[src/rtl/custom_subtractor44_19_seq.sv]
// Multi-cycle chunked subtractor: Diff = A - zext(B), one CHUNK-bit slice per clock.
// Optional build macro SUB_SATURATE_EN clamps Diff to zero when the final borrow is set.
module custom_subtractor44_19_seq #(
    parameter int unsigned A_WIDTH = 44,
    parameter int unsigned B_WIDTH = 25,
    parameter int unsigned CHUNK   = 11
) (
    input  logic               clk,
    input  logic               rst,
    input  logic               in_valid,
    output logic               in_ready,
    input  logic [A_WIDTH-1:0] A,
    input  logic [B_WIDTH-1:0] B,
    output logic               out_valid,
    input  logic               out_ready,
    output logic [A_WIDTH-1:0] Diff,
    output logic               Borrow
);

    localparam int unsigned N    = A_WIDTH / CHUNK;
    localparam int unsigned IdxW = (N > 1) ? $clog2(N) : 1;

    typedef enum logic [1:0] {StIdle, StRun, StDone} state_e;

    state_e             state_q, state_d;
    logic [IdxW-1:0]    idx_q, idx_d;
    logic               bin_q, bin_d;
    logic [A_WIDTH-1:0] a_q, a_d;
    logic [A_WIDTH-1:0] bx_q, bx_d;
    logic [A_WIDTH-1:0] diff_q, diff_d;
    logic               borrow_q, borrow_d;

    logic [CHUNK-1:0]   a_sl, b_sl;
    logic [CHUNK:0]     sub;

    always_comb begin
        state_d  = state_q;
        idx_d    = idx_q;
        bin_d    = bin_q;
        a_d      = a_q;
        bx_d     = bx_q;
        diff_d   = diff_q;
        borrow_d = borrow_q;
        a_sl     = '0;
        b_sl     = '0;

        for (int k = 0; k < N; k++) begin
            if (idx_q == IdxW'(k)) begin
                a_sl = a_q[k*CHUNK +: CHUNK];
                b_sl = bx_q[k*CHUNK +: CHUNK];
            end
        end
        // Top bit of the (CHUNK+1)-bit difference is the slice borrow-out.
        sub = {1'b0, a_sl} - {1'b0, b_sl} - {{CHUNK{1'b0}}, bin_q};

        unique case (state_q)
            StIdle: begin
                if (in_valid) begin
                    a_d     = A;
                    bx_d    = A_WIDTH'(B);
                    idx_d   = '0;
                    bin_d   = 1'b0;
                    state_d = StRun;
                end
            end
            StRun: begin
                for (int k = 0; k < N; k++) begin
                    if (idx_q == IdxW'(k)) begin
                        diff_d[k*CHUNK +: CHUNK] = sub[CHUNK-1:0];
                    end
                end
                bin_d = sub[CHUNK];
                idx_d = idx_q + IdxW'(1);
                if (idx_q == IdxW'(N - 1)) begin
                    state_d  = StDone;
                    borrow_d = sub[CHUNK];
`ifdef SUB_SATURATE_EN
                    if (sub[CHUNK]) begin
                        diff_d = '0;
                    end
`endif
                end
            end
            StDone: begin
                if (out_ready) begin
                    state_d = StIdle;
                end
            end
            default: state_d = StIdle;
        endcase
    end

    always_ff @(posedge clk) begin
        if (rst) begin
            state_q  <= StIdle;
            idx_q    <= '0;
            bin_q    <= 1'b0;
            a_q      <= '0;
            bx_q     <= '0;
            diff_q   <= '0;
            borrow_q <= 1'b0;
        end else begin
            state_q  <= state_d;
            idx_q    <= idx_d;
            bin_q    <= bin_d;
            a_q      <= a_d;
            bx_q     <= bx_d;
            diff_q   <= diff_d;
            borrow_q <= borrow_d;
        end
    end

    assign in_ready  = (state_q == StIdle);
    assign out_valid = (state_q == StDone);
    assign Diff      = diff_q;
    assign Borrow    = borrow_q;

endmodule

[config.mk]
export PLATFORM = asap7
export DESIGN_NAME = custom_subtractor44_19_seq
export DESIGN_NICKNAME = d
export VERILOG_FILES = /design/src/rtl/custom_subtractor44_19_seq.sv
export SDC_FILE = /design/constraint.sdc
export NUM_CORES = 1
export LEC_CHECK = 0
export BUFFER_PORTS_ARGS = -buffer_cell BUFx2_ASAP7_75t_R
export CORE_ASPECT_RATIO = 0.6
export CORE_MARGIN = 2
export CORE_UTILIZATION = 55
export CORNER = WC
export CTS_CLUSTER_SIZE = 8
export DETAILED_ROUTE_END_ITERATION = 7
export PLACE_DENSITY_LB_ADDON = 0.2
export SYNTH_ARGS = -nofsm -noshare
export SYNTH_HDL_FRONTEND = slang
export SYNTH_SLANG_ARGS = --single-unit
[constraint.sdc]
# times in ps, capacitances in fF
create_clock -name clk -period 2070 [get_ports clk]
set_input_delay 517.5 -clock clk [delete_from_list [all_inputs] [get_ports clk]]
set_output_delay 517.5 -clock clk [all_outputs]
set_load 10 [all_outputs]
==> summary.md, run 1 <==
| Metric | Value |
|---|---|
| FILL cells | `872` |
| M3 Wirelength | `809 um` |
| Vias in the first global route | `5914` |
| CTS root buffer | `BUFx4` |
| Via count | `6500` |
| Initial core utilization | `56.31%` |
| H-Tree Depth | `4` |
| M4 wire length | `280 um` |
| Maxcap violations | `0` |
| Max FO, Critical Path | `55` |
| Hold Crit Class | `flop to flop` |
| Synth Register Bits | `119` |
| Post-synth top cells | `150 x BUFx2, 120 x OA211x2, 119 x DFFHQNx1` |
| Final setup margin | `1058 ps` |
| Crit end category | `flop` |
| Synthesized cell area | `94.77 um^2` |
| WS Path Type | `input port to flop` |
| Share of layout cells above drive strength 1 | `45.82%` |
| RSZ-0062 raised after global routing | `false` |
| Nets | `852` |
| Hold Vio Cnt, Final | `0` |
| Die height | `14.17 um` |
| DRC viols | `0` |
| Max Freq | `987.8 MHz` |
| Routed Wire Length | `2061 um` |
| Post-detail-place hpwl | `1540 um` |
| CP required | `2177 ps` |
| Mapped Cells | `786` |
| Post-CTS Hold Buffers | `0` |
| Status | `finished clean` |
| Crit start category | `input port` |
| Post-CTS sizing | `0` |
| Leakage power | `1258 nW` |
| Worst VDD drop | `540.6 uV` |
| Post-synth cell types | `34` |
| Placer Congestion | `0.5479` |
| Final setup fails | `0` |
| Largest net degree at the start of global routing | `58` |
| Worst slew pin tran | `308.6 ps` |
| Global-route wire length before repair | `3151 um` |
| Count leader, synth | `BUFx2` |
| Sequential area share after synthesis | `36.62%` |
| N_diodes | `0` |
| Slew Viols, Final | `0` |
| Core area | `168.3 um^2` |
| Layout area overhead | `6.970%` |
| Buffers on Ports | `119` |
| DRT M2 WL | `897 um` |
| Via density | `7.523` |
| DRT iter0 DRCs | `192` |
| Synth async-reset ratio | `0%` |
| Worst-Skew Late Latency | `128 ps` |
| Core Rows | `37` |
| Area leader, netlist | `DFFHQNx1` |
| Most used DFF post-synth | `DFFHQNx1` |
| Worst Skew | `12.02 ps` |
| Die W | `20.95 um` |
| Mapped Nets | `861` |
| Critical Path AT | `1119 ps` |
| Fin crit share | `48.90%` |
| Post-CTS Setup Bufs | `0` |
| Power Density | `1825 nW/um^2` |
| Wire per inst | `2.385 um` |
| Synth top area cells | `DFFHQNx1 37%, OA211x2 15%, BUFx2 12%, NAND2x1 9.1%, AO21x1 5.4%` |
| Fin crit period | `1012 ps` |
| CTS Buf Count | `17` |
| CTS tree | `built` |
| IO Count | `120` |
| GRT Overall Usage | `8.435%` |
| Place WS | `951.6 ps` |
| DRT antenna net count | `0` |
| CTS max path bufs | `2` |
| Overflow after GRT | `0` |
| Mean Syn Cell Area | `0.1206 um^2` |
| Post-synth top area share | `36.62%` |
| Sink Count | `119` |
| CTS clock-pin slew for the worst setup and hold paths | `21 ps` |
| Drt first pass iters | `4` |
| Rel. slew slack | `3.547%` |
| Yosys warning total | `1` |
| Post-Route Setup TNS | `0 ps` |
| Die Area | `296.8 um^2` |
==> cell usage in the layout, fill, tap and decap left out, types with 4 or more instances in the layout <==
cell type	count
INVx1	83
OR2x2	8
BUFx2	125
AOI21x1	18
BUFx24	4
AO21x1	59
XNOR2x2	13
XOR2x2	6
AND3x1	11
OR3x1	12
AND2x2	24
OAI21x1	7
DFFHQNx1	117
OA211x2	120
NAND2x1	99
OA21x2	22
BUFx4f	4
NOR2x1	8
BUFx10	19
==> critical path: stages <==
cell     delay, ps
BUFx2           27
NAND2x1        135
BUFx2          169
BUFx3          145
NAND2x1         33
OA211x2         65
==> layer usage <==
layer / track usage, % / share of wire [%] / vias up
M6: 0 / 0 / 0
M5: 2.386 / 3.5 / 0
M7: 0 / 0 / -
M4: 4.358 / 14 / 72
M2: 21.32 / 44 / 3484
M3: 13.55 / 39 / 435
M1: - / - / 2509
==> path summary, 6_finish.rpt <==
kind         startpoint       end  slack [ps]  cells past startpoint
max            in_valid    a_q[1]        1058                      6
min            Diff[41]  Diff[41]          98                      2
max reg2reg    idx_q[0]  Diff[42]        1164                     13
min reg2reg    Diff[41]  Diff[41]          98                      2
==> report_power, final <==
part	switching, mW	leakage, nW	total (mW)	internal, mW
Clock	0.0231	135	0.0733	0.0500
Sequential	0.00271	325	0.0619	0.0589
Combinational	0.0262	798	0.0498	0.0228
==> flip-flops by register name, indices dropped and copies added (netlist names) <==
register and cells:
Diff 44, a_q 44, bx_q 25, idx_q 2, state_q 2, Borrow 1
bin_q 1
==> cells by family (layout without fill, tap and decap cells) <==
family | after synthesis | in the layout | share of synthesized area (%)
adders and majority gates | 4 | 4 | 0.7077
DFF | 119 | 119 | 36.62
buffers and inverters | 239 | 243 | 15.94
and+or+nand+nor | 167 | 167 | 15.60
AOI/OAI and AO/OA | 237 | 237 | 27.74
xor gates and xnor gates | 20 | 20 | 3.400
==> through the flow <==
| stage | utilization (%) | hold slack [ps] | cells | instance area (um^2) | power (mW) |
|---|---|---|---|---|---|
| 3_5_place_dp | 56.34 | 97.74 | 832 | 94.83 | 0.1131 |
| 4_1_cts | 60.23 | 98.18 | 864 | 101.4 | 0.1853 |
| 6_report | 60.23 | 97.53 | 864 | 101.4 | 0.1850 |
| 3_3_place_gp | 56.34 | 97.42 | 832 | 94.83 | 0.1125 |
| 5_1_grt | 60.23 | 103.0 | 864 | 101.4 | 0.1898 |
| 2_1_floorplan | - | 94.49 | 786 | 94.77 | 0.1085 |
==> layout make-up <==
class,count,area [um^2],area share (%)
multi-input cells,428,44.96,44.35
flip-flops and latches,119,34.74,34.27
repair buffers,126,9.200,9.075
clock buffers,28,6.197,6.112
inverters,85,3.762,3.711
well taps,74,2.158,2.129
clock inverters,4,0.3499,0.3452
(Power assumes the default switching activity.)
==> inputs of run 2 (changes only) <==
CORE_UTILIZATION = 52   (was 55)
clock period = 890 ps   (was 2070 ps; I/O delays follow)
==> run 2 against run 1 <==
Effect of this change:
- utilization down 3.3 points
- non-clock buffer count up 3
- critical path depth rose by 6
- final area fell by 0.14%
- global-route usage down 0.42 points
- setup slack lost 960 ps
- combinational power increased by 130%
- clock skew decreased by 3.3 ps
- count of clock-buffer cells in the layout shrank 2
- via count is 0.52% lower
- sequential power rose by 130%
- die area increased by 4.4%
==> summary.md, run 2 (synthesized netlist as in run 1, its figures left out) <==
| Metric | Value |
|---|---|
| Most frequent cells in the layout | `128 x BUFx2, 120 x OA211x2, 117 x DFFHQNx1 (was 125 x BUFx2, 120 x OA211x2, 117 x DFFHQNx1)` |
| Core Rows | `38 (was 37)` |
| Nets | `855 (was 852)` |
| Fin crit period | `794.5 ps` |
| Placer Congestion | `0.5612 (was 0.5479)` |
| Post-CTS sizing | `0 (unchanged)` |
| Fin crit share | `89.27%` |
| CTS clock-pin slew for the worst setup and hold paths | `22 ps (was 21 ps)` |
| Die W | `21.43 um (was 20.95 um)` |
| Worst slew pin tran | `262.7 ps (was 308.6 ps)` |
| R2R Path Start | `idx_q[1] (was idx_q[0])` |
| Worst setup endpoint | `Diff[9] (was a_q[1])` |
| CTS tree | `built (unchanged)` |
| R2r worst-path depth | `12 (was 13)` |
| Worst VDD drop | `1419 uV (was 540.6 uV)` |
| Share of layout cells above drive strength 1 | `46.03% (was 45.82%)` |
| Most common cell after layout, fill and taps aside | `BUFx2 (unchanged)` |
| Overflow after GRT | `0 (unchanged)` |
| DRT iter0 DRCs | `260 (was 192)` |
| CTS max path bufs | `2 (unchanged)` |
| Slew Viols, Final | `0 (unchanged)` |
| GRT Overall Usage | `8.019% (was 8.435%)` |
| Die height | `14.46 um (was 14.17 um)` |
| Final std cells w/o fill | `869 (was 864)` |
| Status | `finished clean (unchanged)` |
| Max FO, Critical Path | `15 (was 55)` |
| Worst-Skew Late Latency | `124 ps (was 128 ps)` |
| Post-Route Setup TNS | `0 ps (unchanged)` |
| Critical Path AT | `890 ps (was 1119 ps)` |
| Crit end category | `flop (unchanged)` |
| R2r setup slk | `96 ps (was 1164 ps)` |
| DRT antenna net count | `0 (unchanged)` |
| Hold Vio Cnt, Final | `0 (unchanged)` |
| Power Density | `4101 nW/um^2 (was 1825 nW/um^2)` |
| WS Path Type | `flop to flop (was input port to flop)` |
| CTS root buffer | `BUFx4 (unchanged)` |
| Crit start category | `flop (was input port)` |
| Post-CTS Hold Buffers | `0 (unchanged)` |
| Final setup fails | `0 (unchanged)` |
| RSZ-0062 raised after global routing | `false (unchanged)` |
| Final Cell Area | `101.2 um^2 (was 101.4 um^2)` |
| Core area | `177.8 um^2 (was 168.3 um^2)` |
| Via count | `6466 (was 6500)` |
| H-Tree Depth | `4 (unchanged)` |
| Layout area overhead | `6.815% (was 6.970%)` |
| Hold Crit Class | `flop to flop (unchanged)` |
| Largest net degree at the start of global routing | `79 (was 58)` |
| Max Freq | `1259 MHz` |
| DRC viols | `0 (unchanged)` |
| Wire per inst | `2.389 um (was 2.385 um)` |
| Pwr Total | `0.4151 mW (was 0.1850 mW)` |
| Via density | `7.441 (was 7.523)` |
| Drt first pass iters | `4 (unchanged)` |
| Storage cell area | `34.74 um^2 (unchanged)` |
| Worst Skew | `8.675 ps (was 12.02 ps)` |
| IO Count | `120 (unchanged)` |
| Origin of the worst setup path | `idx_q[1] (was in_valid)` |
| Maxcap violations | `0 (unchanged)` |
| Post-CTS Setup Bufs | `0 (unchanged)` |
| Routed Wire Length | `2076 um (was 2061 um)` |
| Leakage power | `1252 nW (was 1258 nW)` |
| Initial core utilization | `53.29% (was 56.31%)` |
| Capturing point of the worst reg2reg path | `Diff[9] (was Diff[42])` |
| Rel. slew slack | `17.90% (was 3.547%)` |
| Die Area | `309.8 um^2 (was 296.8 um^2)` |
| Global-route wire length before repair | `3156 um (was 3151 um)` |
| Area after DPL | `95.21 um^2 (was 94.83 um^2)` |
| DP Cell Count | `837 (was 832)` |
| N_diodes | `0 (unchanged)` |
| Sink Count | `119 (unchanged)` |
| FILL cells | `939 (was 872)` |
| Buffers on Ports | `119 (unchanged)` |
| Vias in the first global route | `5763 (was 5914)` |
| CTS Buf Count | `17 (unchanged)` |
| Area of the multi-input gates | `44.96 um^2 (unchanged)` |
| CP required | `985 ps (was 2177 ps)` |
| Post-detail-place hpwl | `1595 um (was 1540 um)` |
run 2: layer usage:
| layer | GRT usage [%] | wire, um | vias to the layer above | part of all wire [%] |
|---|---|---|---|---|
| M1 | - | - | 2515 | - |
| M2 | 20.42 | 932 | 3459 | 45 |
| M3 | 13.12 | 823 | 413 | 40 |
| M4 | 3.678 | 250 | 79 | 12 |
| M5 | 2.351 | 70 | 0 | 3.4 |
| M6 | 0 | 0 | 0 | 0 |
| M7 | 0 | 0 | - | 0 |
run 2: layout make-up:
class                   count  area share [%]
clock buffers              26           5.444
multi-input cells         428           44.42
clock inverters             6          0.5041
repair buffers            129           9.405
flip-flops and latches    119           34.32
inverters                  85           3.716
well taps                  76           2.189
run 2: how the worst min path moves through the flow:
stage | slack (ps) | end | start | cells past startpoint
final | 98 | Diff[19] | Diff[19] | 2
after CTS | 99 | Diff[8] | Diff[8] | 2
after floorplan | 94 | Diff[31] | Diff[31] | 2
after global routing | 100 | Diff[8] | Diff[8] | 2
after detailed placement | 98 | Diff[8] | Diff[8] | 2
after global placement | 99 | Diff[19] | Diff[19] | 2
run 2: per-stage QoR:
step,hold WS (ps),setup WS (ps),util (%)
floorplan,94.49,6.561,-
global placement,98.67,115.2,53.53
detailed placement,98.29,107.4,53.53
CTS,98.64,99.23,56.92
global route,100.3,67.25,56.92
finish,98.22,95.54,56.92
run 2: power by group:
part           internal, mW  switching (mW)  total [mW]
registers             0.137         0.00708       0.144
logic                0.0530          0.0592       0.113
clock network         0.104          0.0537       0.158
run 2: worst max-delay path, cell delays in order, from the launching register on:
cell,delay (ps)
DFFHQNx2,122
INVx1,72
AND2x2,82
AOI21x1,36
FAx1,58
FAx1,60
MAJx2,56
OR2x2,43
AND4x1,34
OR4x1,79
AND3x1,45
OR3x1,54
AOI21x1,21
==> inputs of run 3 (changes only) <==
CORE_UTILIZATION = 25   (was 52)
==> run 3 against run 2 <==
Effect of this change:
- die area is 79% higher
- wire length is 19% higher
- global-route usage is 2.7 points lower
- utilization is 29 points lower
- largest cell class unchanged
- highest routed layer unchanged
==> summary.md, run 3 (synthesized netlist as in run 1, its figures left out) <==
| Metric | Value |
|---|---|
| Status | `finished clean (unchanged)` |
| Slew Viols, Final | `0 (unchanged)` |
| CP required | `976 ps (was 985 ps)` |
| DRT iter0 DRCs | `201 (was 260)` |
| CTS root buffer | `BUFx8 (was BUFx4)` |
| Max Freq | `1294 MHz (was 1259 MHz)` |
| Overflow after GRT | `0 (unchanged)` |
| Largest net degree at the start of global routing | `64 (was 79)` |
| Hold Vio Cnt, Final | `0 (unchanged)` |
| Fin crit period | `772.6 ps (was 794.5 ps)` |
| Post-CTS Hold Buffers | `0 (unchanged)` |
| Core Rows | `55 (was 38)` |
| Critical Path AT | `859 ps (was 890 ps)` |
| Wire per inst | `2.714 um (was 2.389 um)` |
| R2r worst-path depth | `11 (was 12)` |
| DRT antenna net count | `0 (unchanged)` |
| CTS Buf Count | `17 (unchanged)` |
| Fin crit share | `86.80% (was 89.27%)` |
| R2R Path Start | `idx_q[0] (was idx_q[1])` |
| Routed Wire Length | `2470 um (was 2076 um)` |
| Die W | `29.14 um (was 21.43 um)` |
| Buffers on Ports | `119 (unchanged)` |
| Drt first pass iters | `4 (unchanged)` |
| N_diodes | `0 (unchanged)` |
| Sink Count | `119 (unchanged)` |
| Worst-Skew Late Latency | `117 ps (was 124 ps)` |
| Crit start category | `flop (unchanged)` |
| GRT Overall Usage | `5.337% (was 8.019%)` |
| CTS clock-pin slew for the worst setup and hold paths | `18 ps (was 22 ps)` |
| Origin of the worst setup path | `idx_q[0] (was idx_q[1])` |
| CTS max path bufs | `2 (unchanged)` |
| Via density | `7.065 (was 7.441)` |
| Place WS | `122.4 ps (was 107.4 ps)` |
| Core area | `372.1 um^2 (was 177.8 um^2)` |
| Initial core utilization | `25.47% (was 53.29%)` |
| Global-route wire length before repair | `3581 um (was 3156 um)` |
| Rel. slew slack | `23.58% (was 17.90%)` |
| Final setup fails | `0 (unchanged)` |
| Worst hold start | `Diff[41] (was Diff[19])` |
| CTS tree | `built (unchanged)` |
| Post-Route Setup TNS | `0 ps (unchanged)` |
| Worst Skew | `12.21 ps (was 8.675 ps)` |
| WS Path Type | `flop to flop (unchanged)` |
| Max FO, Critical Path | `33 (was 15)` |
| Power Density | `4401 nW/um^2 (was 4101 nW/um^2)` |
| DRC viols | `0 (unchanged)` |
| Worst VDD drop | `1614 uV (was 1419 uV)` |
| Hold Crit Depth | `2 (unchanged)` |
| Worst slew pin tran | `244.5 ps (was 262.7 ps)` |
| Nets | `862 (was 855)` |
| Leakage power | `1306 nW (was 1252 nW)` |
| IO Count | `120 (unchanged)` |
| H-Tree Depth | `4 (unchanged)` |
| Most common cell after layout, fill and taps aside | `BUFx2 (unchanged)` |
| Capturing point of the worst reg2reg path | `Diff[9] (unchanged)` |
| Vias in the first global route | `5706 (was 5763)` |
| Post-CTS Setup Bufs | `0 (unchanged)` |
| Placer Congestion | `0.5358 (was 0.5612)` |
| WHS Endpoint | `Diff[41] (was Diff[19])` |
| Crit end category | `flop (unchanged)` |
| Die height | `19.08 um (was 14.46 um)` |
| Share of layout cells above drive strength 1 | `46.50% (was 46.03%)` |
| R2r setup slk | `117 ps (was 96 ps)` |
| Most frequent cells in the layout | `131 x BUFx2, 120 x OA211x2, 117 x DFFHQNx1 (was 128 x BUFx2, 120 x OA211x2, 117 x DFFHQNx1)` |
| Hold Crit Class | `flop to flop (unchanged)` |
| Maxcap violations | `0 (unchanged)` |
| Post-detail-place hpwl | `1888 um (was 1595 um)` |
| Layout area overhead | `10.37% (was 6.815%)` |
| Post-CTS sizing | `0 (unchanged)` |
| Via count | `6429 (was 6466)` |
| RSZ-0062 raised after global routing | `false (unchanged)` |
| Die Area | `555.9 um^2 (was 309.8 um^2)` |
| Final setup margin | `117.4 ps (was 95.54 ps)` |
## run 3: cell types whose count changed in the layout (fill, tap and decap cells not counted), moves of 2 or more
cell,previous run,this run
BUFx16f,0,16
BUFx10,18,3
BUFx2,128,131
BUFx3,0,3
BUFx4f,3,0
INVx5,1,4
INVx3,5,3
INVx6,1,3
## run 3: worst max-delay path by stage
stage | end | slack [ps] | depth (start not counted)
5_1_grt | Diff[32] | 93 | 11
3_5_place_dp | Diff[32] | 122 | 11
4_1_cts | Diff[32] | 118 | 11
2_1_floorplan | Diff[32] | 7 | 17
6_report | Diff[9] | 117 | 11
3_3_place_gp | Diff[32] | 128 | 11
## run 3: worst max-delay path, stage by stage, from the launching register on
cell      delay (ps)
DFFHQNx3         177
OA211x2           80
AO21x1            46
FAx1              52
FAx1              57
MAJx2             55
OR2x2             43
AND4x1            34
OR4x1             78
AND3x1            46
OR3x1             52
AOI21x1           19
## run 3: where the power goes
| part | leakage, nW | switching (mW) | total (mW) | internal, mW |
|---|---|---|---|---|
| combinational | 816 | 0.0609 | 0.115 | 0.0534 |
| sequential | 325 | 0.00680 | 0.145 | 0.137 |
| clock | 165 | 0.0655 | 0.201 | 0.135 |
| total | 1310 | 0.133 | 0.460 | 0.326 |
## run 3: through the flow
stage | hold slack (ps) | total power [mW] | instances | instance area [um^2] | util [%]
final | 98.41 | 0.4603 | 910 | 104.6 | 28.11
after CTS | 98.59 | 0.4644 | 910 | 104.6 | 28.11
after floorplan | 94.49 | 0.2508 | 786 | 94.78 | -
after detailed placement | 98.33 | 0.2641 | 878 | 96.83 | 26.02
after global placement | 99.07 | 0.2648 | 878 | 96.83 | 26.02
after global routing | 102.5 | 0.4756 | 910 | 104.6 | 28.11
## run 3: cell type report
cell class / count / area [um^2]
fill: 1695 / 267.5
multi-input combinational: 428 / 44.96
sequential: 119 / 34.74
timing repair buffer: 136 / 10.15
clock buffer: 23 / 6.867
inverter: 85 / 3.762
tap: 110 / 3.208
clock inverter: 9 / 0.9040
## run 3: per-layer routing
layer,wire length (um),GRT usage (%),vias to the layer above
M1,-,-,2530
M2,1186,13.44,3483
M3,987,8.597,318
M4,198,2.629,98
M5,97,1.675,0
M6,0,0,0
M7,0,0,-
